===== config.mk =====
export PLATFORM = ihp-sg13g2
export DESIGN_NAME = seq_pattern_gen
export DESIGN_NICKNAME = d
export VERILOG_FILES = /design/src/rtl/seq_pattern_gen.sv
export SDC_FILE = /design/constraint.sdc
export NUM_CORES = 1
export LEC_CHECK = 0
export BUFFER_PORTS_ARGS = -buffer_cell sg13g2_buf_2
export CORE_MARGIN = 30
export CORE_UTILIZATION = 55
export CTS_CLUSTER_SIZE = 5
export DETAILED_ROUTE_END_ITERATION = 6
export PLACE_DENSITY = 0.88
export SLEW_MARGIN = 20
export SYNTH_ARGS = -nofsm -noshare
export SYNTH_HDL_FRONTEND = slang
export SYNTH_SLANG_ARGS = --single-unit

===== constraint.sdc =====
create_clock -name clk_i -period 1.2 [get_ports clk_i]
set_input_delay 0.18 -clock clk_i [delete_from_list [all_inputs] [get_ports clk_i]]
set_output_delay 0.18 -clock clk_i [all_outputs]
set_load 0.01 [all_outputs]

===== src/rtl/seq_pattern_gen.sv =====
// Serial bit-pattern transmitter for the single-bit x/z sequence-detector link.
// A pattern word and length are captured on a load handshake. The pattern is then
// shifted out on x_o, most significant valid bit first, one bit per clock.
// Optional continuous looping is compiled in when SEQGEN_LOOP_EN is defined.
module seq_pattern_gen #(
  parameter int unsigned PATTERN_W = 13,
  parameter int unsigned LEN_W     = $clog2(PATTERN_W + 1),
  parameter logic        IDLE_BIT  = 1'b0
) (
  input  logic                 clk_i,
  input  logic                 rst_i,
  input  logic                 load_i,
  input  logic [PATTERN_W-1:0] pattern_i,
  input  logic [LEN_W-1:0]     len_i,
  input  logic                 loop_mode_i,
  input  logic                 stop_i,
  output logic                 x_o,
  output logic                 ready_o,
  output logic                 busy_o,
  output logic                 done_o,
  output logic [LEN_W-1:0]     bits_left_o
);

  localparam logic [1:0] StIdle  = 2'd0;
  localparam logic [1:0] StShift = 2'd1;
  localparam logic [1:0] StDone  = 2'd2;

  logic [1:0]           state_q, state_d;
  logic [PATTERN_W-1:0] pat_q, pat_d;
  logic [LEN_W-1:0]     len_q, len_d;
  logic [LEN_W-1:0]     bits_left_q, bits_left_d;
  logic                 x_q, x_d;

  logic [LEN_W-1:0]     len_c;
  logic [PATTERN_W-1:0] first_sh, next_sh, wrap_sh;
  logic                 wrap_en;

`ifdef SEQGEN_LOOP_EN
  logic loop_q, loop_d;
  logic stop_q, stop_d;

  // Wrap to the first bit only while looping and no stop has been seen this lap.
  always_comb begin
    wrap_en = loop_q && !stop_q && !stop_i;
  end
`else
  // Loop controls have no function in this build.
  logic unused_loop_inputs;
  assign unused_loop_inputs = loop_mode_i ^ stop_i;

  // Single-shot only.
  always_comb begin
    wrap_en = 1'b0;
  end
`endif

  // Clamp the requested length and pre-select the bits needed for the next x.
  always_comb begin
    len_c    = (len_i > LEN_W'(PATTERN_W)) ? LEN_W'(PATTERN_W) : len_i;
    first_sh = pattern_i >> (len_c - LEN_W'(1));
    // Current bit sits at index bits_left-1, so the following one is bits_left-2.
    next_sh  = pat_q >> (bits_left_q - LEN_W'(2));
    wrap_sh  = pat_q >> (len_q - LEN_W'(1));
  end

  // Next-state logic for the shift FSM and its datapath.
  always_comb begin
    state_d     = state_q;
    pat_d       = pat_q;
    len_d       = len_q;
    bits_left_d = bits_left_q;
    x_d         = IDLE_BIT;
`ifdef SEQGEN_LOOP_EN
    loop_d      = loop_q;
    stop_d      = stop_q;
`endif
    case (state_q)
      StShift: begin
`ifdef SEQGEN_LOOP_EN
        if (stop_i && loop_q) stop_d = 1'b1;
`endif
        if (bits_left_q == LEN_W'(1)) begin
          if (wrap_en) begin
            bits_left_d = len_q;
            x_d         = wrap_sh[0];
          end else begin
            state_d     = StDone;
            bits_left_d = '0;
`ifdef SEQGEN_LOOP_EN
            loop_d      = 1'b0;
            stop_d      = 1'b0;
`endif
          end
        end else begin
          bits_left_d = bits_left_q - LEN_W'(1);
          x_d         = next_sh[0];
        end
      end
      default: begin
        // Idle and Done both accept a new load.
        state_d     = StIdle;
        bits_left_d = '0;
        if (load_i) begin
          pat_d       = pattern_i;
          len_d       = len_c;
          bits_left_d = len_c;
`ifdef SEQGEN_LOOP_EN
          loop_d      = loop_mode_i && (len_c != '0);
          stop_d      = 1'b0;
`endif
          if (len_c == '0) begin
            state_d = StDone;
          end else begin
            state_d = StShift;
            x_d     = first_sh[0];
          end
        end
      end
    endcase
  end

  // State registers with synchronous reset.
  always_ff @(posedge clk_i) begin
    if (rst_i) begin
      state_q     <= StIdle;
      pat_q       <= '0;
      len_q       <= '0;
      bits_left_q <= '0;
      x_q         <= IDLE_BIT;
`ifdef SEQGEN_LOOP_EN
      loop_q      <= 1'b0;
      stop_q      <= 1'b0;
`endif
    end else begin
      state_q     <= state_d;
      pat_q       <= pat_d;
      len_q       <= len_d;
      bits_left_q <= bits_left_d;
      x_q         <= x_d;
`ifdef SEQGEN_LOOP_EN
      loop_q      <= loop_d;
      stop_q      <= stop_d;
`endif
    end
  end

  // Status outputs decode straight from the state register.
  always_comb begin
    x_o         = x_q;
    bits_left_o = bits_left_q;
    busy_o      = (state_q == StShift);
    ready_o     = (state_q != StShift);
    done_o      = (state_q == StDone);
  end

endmodule


# --- Word level (Yosys, flattened, before mapping) ---
# Cells that the tools add are included.
op_classes:
  addsub: 3
  magnitude_cmp: 1
  n_eq_ne: 5
  n_shift: 2
  n_mux: 12
  bitwise: 1
  reduce_logical: 2
op_table:
  columns: ["op", "count"]
  rows:
  - ["$shr A13 B4 Y1", 2]
  - ["$mux W4", 4]
  - ["$mux W2", 4]
  - ["$sub A4 B1 Y4 const B", 2]
  - ["$eq A4 B1 Y1 const B", 1]
  - ["$gt A4 B4 Y1 const B", 1]
  - ["$logic_not A4 Y1", 1]
  - ["$mux W1", 4]
  - ["$ne A2 B1 Y1 const B", 2]
  - ["$sub A4 B2 Y4 const B", 1]
  - ["$eq A2 B1 Y1 const B", 1]
  - ["$eq A2 B2 Y1 const B", 1]
  - ["$reduce_and A2 Y1", 1]
  - ["$not A1 Y1", 1]
totals:
  regBits: 20
  inputBits: 22
  output_inout_bits: 8

# --- Longest topological paths before layout ---
# Gate-level depths: netlist of the first run.
depth:
  depth_word: 7
  depth_mapped: 7

# --- Least setup slack after synthesis of the first run ---
# No wires, ideal clock.
synth_path:
  path_kind: "register to register"
  start: "register bits_left_q[0], in the netlist bits_left_o[0]"
  end: "register x_q, in the netlist x_o"
  setup_time_ps: 124
  arrival_time_ps: 816
  slack_ps: 261
  path_stages_with_launch: 7
  n_path_buf: 1
  synth_period_minus_slack_ps: 939
  path_cell_list: "dfrbpq_1 > buf_4 > mux4_1 > a221oi_1 > nor3_1 > o21ai_1 > o21ai_1"
synth_between:
  elab_chain_len: 4
synth_rtl:
  columns: ["item", "line", "source"]
  rows:
  - ["from (decl)", "31", "logic [LEN_W-1:0] bits_left_q, bits_left_d;"]
  - ["from (signal assigned)", "138", "bits_left_q <= bits_left_d;"]
  - ["$sub A4 B2 Y4", "62", "next_sh = pat_q >> (bits_left_q - LEN_W'(2));"]
  - ["$shr A13 B4 Y1", "62", null]
  - ["$mux W1 *", "82", "if (bits_left_q == LEN_W'(1)) begin"]
  - ["$mux W1 *", "77", "case (state_q)"]
  - ["to (signal assigned)", "129", "x_q <= IDLE_BIT;"]
  - ["to (signal assigned)", "139", "x_q <= x_d;"]
  - ["to (decl)", "32", "logic x_q, x_d;"]
# Mark *: on every way between the ends. The rest lies on a longest branch, timed or not.
# A chain may end at the register's enable or synchronous reset.

# --- Worst setup path after layout of the first run ---
layout_path:
  start: "register state_q[1]"
  end: "register x_q, in the netlist x_o"
layout_between:
  elab_chain_len: 2
layout_rtl:
  columns: ["item", "line", "source"]
  rows:
  - ["from (decl)", "28", "logic [1:0] state_q, state_d;"]
  - ["from (signal assigned)", "125", "state_q <= StIdle;"]
  - ["from (signal assigned)", "135", "state_q <= state_d;"]
  - ["$eq A2 B1 Y1", "77", null]
  - ["$mux W1", "77", null]
# Every way passes these cells.

==> results of run 1 <==
==> worst max-delay path by stage <==
| stage | from | to | slack, ns | cells after the start |
|---|---|---|---|---|
| final | state_q[1] | x_o | 0.15 | 6 |
| after detailed placement | len_i[1] | x_o | 0.04 | 6 |
| after CTS | state_q[1] | x_o | 0.14 | 6 |
| after global routing | state_q[1] | x_o | 0.07 | 6 |
| after global placement | len_i[1] | x_o | 0.1 | 6 |
| after floorplan | bits_left_o[0] | x_o | 0.26 | 6 |
==> power by group through the flow <==
stage / registers (uW) / clock network [uW] / logic, uW
finish: 969 / 223 / 228
detailed placement: 984 / 0 / 226
CTS: 969 / 228 / 227
floorplan: 978 / 0 / 159
global placement: 982 / 0 / 217
global route: 970 / 251 / 253
==> sequential cells by signal, summed over array words and instances, names as in the netlist <==
| name | count |
|---|---|
| pat_q | 13 |
| bits_left_o | 4 |
| state_q | 2 |
| x_o | 1 |
==> placed cells by master, fill, tap and decap left out, drive strengths merged <==
master	n
nor2	9
a21oi	23
mux4	2
or2	1
buf	44
and2	2
a21o	1
or4	1
dfrbpq	20
a221oi	4
xor2	2
nand3b	1
mux2	4
o21ai	11
inv	11
tiehi	20
nand2	29
nor4	1
nand3	3
nand2b	6
a22oi	2
nor3	9
nor2b	5
==> kinds of logic after synthesis <==
kind of cell              Yosys count  share of synthesized area, %
and+or+nand+nor                    67                          24.0
AOI/OAI and AO/OA                  41                          17.3
DFF                                20                          42.4
buffers and inverters              20                          8.16
muxes                               6                          6.52
xor gates and xnor gates            2                          1.26
other                               1                         0.314
==> final cells by class <==
class                           count  area share (%)
Inverter                           11            2.28
Timing Repair Buffer               39            12.4
Sequential cell                    20            36.2
Clock buffer                        5            1.68
Multi-Input combinational cell    116            42.0
Tie cell                           20            5.37
==> synth_stat cells, drive strengths merged <==
library cell / n
a21o: 1
a21oi: 23
a221oi: 4
a22oi: 2
and2: 2
buf: 9
dfrbpq: 20
inv: 11
mux2: 4
mux4: 2
nand2: 29
nand2b: 6
nand3: 3
nand3b: 1
nor2: 9
nor2b: 5
nor3: 9
nor4: 1
o21ai: 11
or2: 1
or4: 1
tiehi: 1
xor2: 2
==> metal layers <==
layer | wire (um) | track usage [%]
Metal3 | 2230 | 6.99
Metal5 | 0 | 0
Metal4 | 236 | 0
Metal2 | 2540 | 11.7
==> stage by stage <==
stage / util, % / instance area, um2
floorplan: - / 2450
global placement: 64.3 / 2660
detailed placement: 64.3 / 2660
CTS: 65.4 / 2700
global route: 65.4 / 2700
finish: 65.4 / 2700
==> worst register-to-register path, delay by kind of cell (launching register included) <==
family | cells | stage delay, ns
AO/OA/AOI/OAI | 2 | 0.19
buffers and inverters | 1 | 0.08
flip-flops | 1 | 0.19
AND/OR/NAND/NOR | 3 | 0.45
==> flow_metrics.tcl, run 1 <==
set metrics [dict create \
    regArea_um2 980 \
    leakagePower_uw 0.100 \
    drtPass1Iterations 4 \
    endpoint_kind "register" \
    slowest_stage "or4_1" \
    wl_um 5010 \
    slew_headroom_pct 91.3 \
    via_per_inst 6.03 \
    p_seq_share_pct 68.2 \
    critPathMaxFanout 7 \
    die_h_um 125 \
    drive_gt1_share_pct 18.0 \
    setup-tns-final_ns 0 \
    setup_violations 0 \
    synthToLayoutAreaGrowth_pct 17.0 \
    fin_ws_ns 0.152 \
    wire_per_inst_um 23.7 \
    start_util_pct 55.9 \
    path_delay_family "simple AND/OR/NAND/NOR gates" \
    grt_overflow 0 \
    fin_cells 211 \
    critPathMostFrequentCell "o21ai_1" \
    fmax_mhz 954 \
    synth.top_cell.area_share_pct 42.4 \
    min_from "pattern_i[5]" \
    cts-root-buf "buf_2" \
    antenna_found_initial 0 \
    powerDensity_nw_per_um2 526 \
    vdd_ir_drop_max_mv 7.07 \
    nets 235 \
    fin_worst_skew_ns 0.00269 \
    io_pins 30 \
    finalCritPeriodShare_pct 87.3 \
    slew_viol_final 0 \
    rsz0062_at_grt "false" \
    whs_path_depth 3 \
    yosys-top-cells-area "dfrbpq_1 (42%), nand2_1 (9.1%), a21oi_1 (9.0%)" \
    numCtsBuffers 5 \
    hpwl_um 4230 \
    intPower_uw 1130 \
    die_width_um 125 \
    dr.first_iter.drc_count 102 \
    clkPwrFrac_pct 15.7 \
    outcome "completed" \
    critPathKind "register to register" \
    clk_latency_ns 0.20 \
    hold_class "primary input to register" \
    sw_frac_of_total_pct 20.2 \
    grt_max_degree 9 \
    synth_seq_cells 20 \
    pwr-share-comb_pct 16.1 \
    n_tap_cell 0 \
    grt_pass1_wl_um 7910 \
    fillers 222 \
    worst_slew_pin_slew_ns 0.218 \
    antenna_cells 0 \
    pre_cts_slack_ns 0.0394 \
    drv_fanout 0 \
    yosysTopAreaCell "dfrbpq_1" \
    grt_pass1_vias 1247 \
    cp.arrival_ns 1.11 \
    die_area_um2 15600 \
    syn_area_per_cell_um2 14.7 \
    reg2reg_slack_ns 0.15 \
    cts_htree_levels 2 \
    rows 17 \
    finalPower_uw 1420 \
    syn-cell-area_um2 2310 \
    cts_tree "built" \
    r2r-end "x_o" \
    cts_setup_buffers 0 \
    yosys_warnings 1 \
    hold_viol_final 0 \
    track_usage_pct 4.53 \
    cts_sinks 20 \
    core_um2 4130 \
    path_cells "nand2b_1 > inv_2 > nor3_1 > o21ai_1 > or4_1 > o21ai_1" \
    ys_types 29 \
    min_period_ns 1.05 \
    cts_hold_buf 0 \
    yosysSeqAreaShare_pct 42.4 \
    timing.rr.start "state_q[1]" \
    p_switching_uw 287 \
    post-place-cells 206 \
    multiInputGateArea_um2 1140 \
    gp_congestion 0.537 \
    clockBufferDepth 2 \
    drv_cap 0 \
    reg2regPathDepth 6 \
    min_to "pat_q[5]" \
    antenna_left 0 \
    syn_inst 157 \
    post_cts_resize_count 0 \
    holdWs_ns 0.160 \
    cp-start-kind "register" \
    drc 0 \
    cts.reportedPaths.clkPinSlew_ns 0.06 \
    cp_num_buf_inv 1 \
    via_count 1273 \
    port_buffers 27 \
    cp_data_required_time_ns 1.26 \
    slowest_delay_ns 0.20 \
]
(Power assumes the default switching activity.)
==> inputs of run 2 (changes only) <==
Settings changed: PLACE_DENSITY 0.88 to 0.81.
==> run 2 against run 1 <==
- register-to-register slack better by 0.05 ns
- combinational power about the same
- worst hold slack worse by 0.0067 ns
- largest power group unchanged
- utilization did not move
- critical endpoint unchanged
- clock-buffer cell count is the same
- largest cell class unchanged
- global-route usage down 0.071 points
- power down 0.99%
- sequential share of layout area unchanged
==> flow_metrics.tcl, run 2 (same netlist as run 1, synthesis figures left out) <==
set metrics [dict create \
    reg2reg_slack_ns 0.20 \
    slew_headroom_pct 90.9 \
    grt_pass1_vias 1214 \
    finalCritPeriodShare_pct 83.5 \
    whs_path_depth 2 \
    rsz0062_at_grt "false" \
    rows 17 \
    min_from "rst_i" \
    wl_um 4910 \
    fin_worst_skew_ns 0.00458 \
    hold_class "primary input to register" \
    via_count 1190 \
    r2r-end "x_o" \
    reg2regPathDepth 6 \
    leakagePower_uw 0.101 \
    min_to "bits_left_o[0]" \
    die_area_um2 15600 \
    die_width_um 125 \
    antenna_found_initial 0 \
    via_per_inst 5.64 \
    drc 0 \
    clockBufferDepth 2 \
    cts_setup_buffers 0 \
    nets 235 \
    start_util_pct 55.9 \
    regArea_um2 980 \
    cts.reportedPaths.clkPinSlew_ns 0.06 \
    critPathKind "register to register" \
    cp.arrival_ns 1.07 \
    core_um2 4130 \
    antenna_left 0 \
    post_cts_resize_count 0 \
    drive_gt1_share_pct 18.0 \
    top_register "pat_q" \
    post_dp_cell_area_um2 2660 \
    slew_viol_final 0 \
    fmax_mhz 998 \
    largest_register_ffs 13 \
    final_area_um2 2700 \
    holdWs_ns 0.153 \
    cp-start-kind "register" \
    cts_hold_buf 0 \
    grt_overflow 0 \
    numCtsBuffers 5 \
    critPathMaxFanout 7 \
    final_common_cell "buf_2" \
    finalPower_uw 1410 \
    cts_sinks 20 \
    grt_max_degree 9 \
    fillers 219 \
    cp_data_required_time_ns 1.27 \
    worst_slew_pin_slew_ns 0.228 \
    vdd_ir_drop_max_mv 4.81 \
    layout_common_cells "buf_2 (34), nand2_1 (29), a21oi_1 (23), dfrbpq_1 (20), tiehi (20)" \
    cts_htree_levels 2 \
    synthToLayoutAreaGrowth_pct 17.0 \
    antenna_cells 0 \
    hpwl_um 4140 \
    outcome "completed" \
    post-place-cells 206 \
    dr.first_iter.drc_count 80 \
    powerDensity_nw_per_um2 520 \
    cts_tree "built" \
    min_period_ns 1.00 \
    gp_congestion 0.520 \
    drv_fanout 0 \
    timing.rr.start "state_q[1]" \
    io_pins 30 \
    setup-tns-final_ns 0 \
    grt_pass1_wl_um 7710 \
    endpoint_kind "register" \
    multiInputGateArea_um2 1140 \
    hold_viol_final 0 \
    cts-root-buf "buf_2" \
    n_tap_cell 0 \
    fin_cells 211 \
    die_h_um 125 \
    track_usage_pct 4.46 \
    drtPass1Iterations 4 \
    wire_per_inst_um 23.3 \
    clk_latency_ns 0.19 \
    port_buffers 27 \
    drv_cap 0 \
    setup_violations 0 \
]
run 2: worst max-delay path, stage by stage, from the launching register on:
cell,delay [ns]
dfrbpq_1,0.19
nand2b_1,0.12
inv_2,0.10
nor3_1,0.14
o21ai_1,0.08
or4_1,0.19
o21ai_1,0.07
run 2: layer usage:
metal | GRT usage (%) | routed length (um) | part of all wire (%)
Metal4 | 0 | 82 | 1.7
Metal2 | 11.7 | 2760 | 56
Metal3 | 6.69 | 2070 | 42
Metal5 | 0 | 0 | 0
run 2: power breakdown:
group	total, uW	internal (uW)	switching (uW)
Clock	210	82.6	127
Combinational	226	102	124
Sequential	970	950	20.8
Total	1410	1130	272
run 2: worst max-delay path by stage:
stage | depth (start not counted) | to | slack, ns | start
finish | 6 | x_o | 0.20 | state_q[1]
global route | 6 | pat_q[4] | 0.10 | state_q[1]
CTS | 6 | x_o | 0.19 | state_q[1]
detailed placement | 7 | x_o | 0.11 | len_i[1]
global placement | 6 | x_o | 0.14 | len_i[0]
floorplan | 6 | x_o | 0.26 | bits_left_o[0]
run 2: final cells by class:
cell class | count | area share, %
inverters | 11 | 2.28
multi-input cells | 116 | 42.0
clock buffers | 5 | 1.68
flip-flops and latches | 20 | 36.2
tie cells | 20 | 5.37
repair buffers | 39 | 12.4
run 2: through the flow:
stage	utilization [%]	setup slack [ns]
6_report	65.4	0.198
5_1_grt	65.4	0.102
4_1_cts	65.4	0.186
3_5_place_dp	64.3	0.106
3_3_place_gp	64.3	0.139
2_1_floorplan	-	0.261
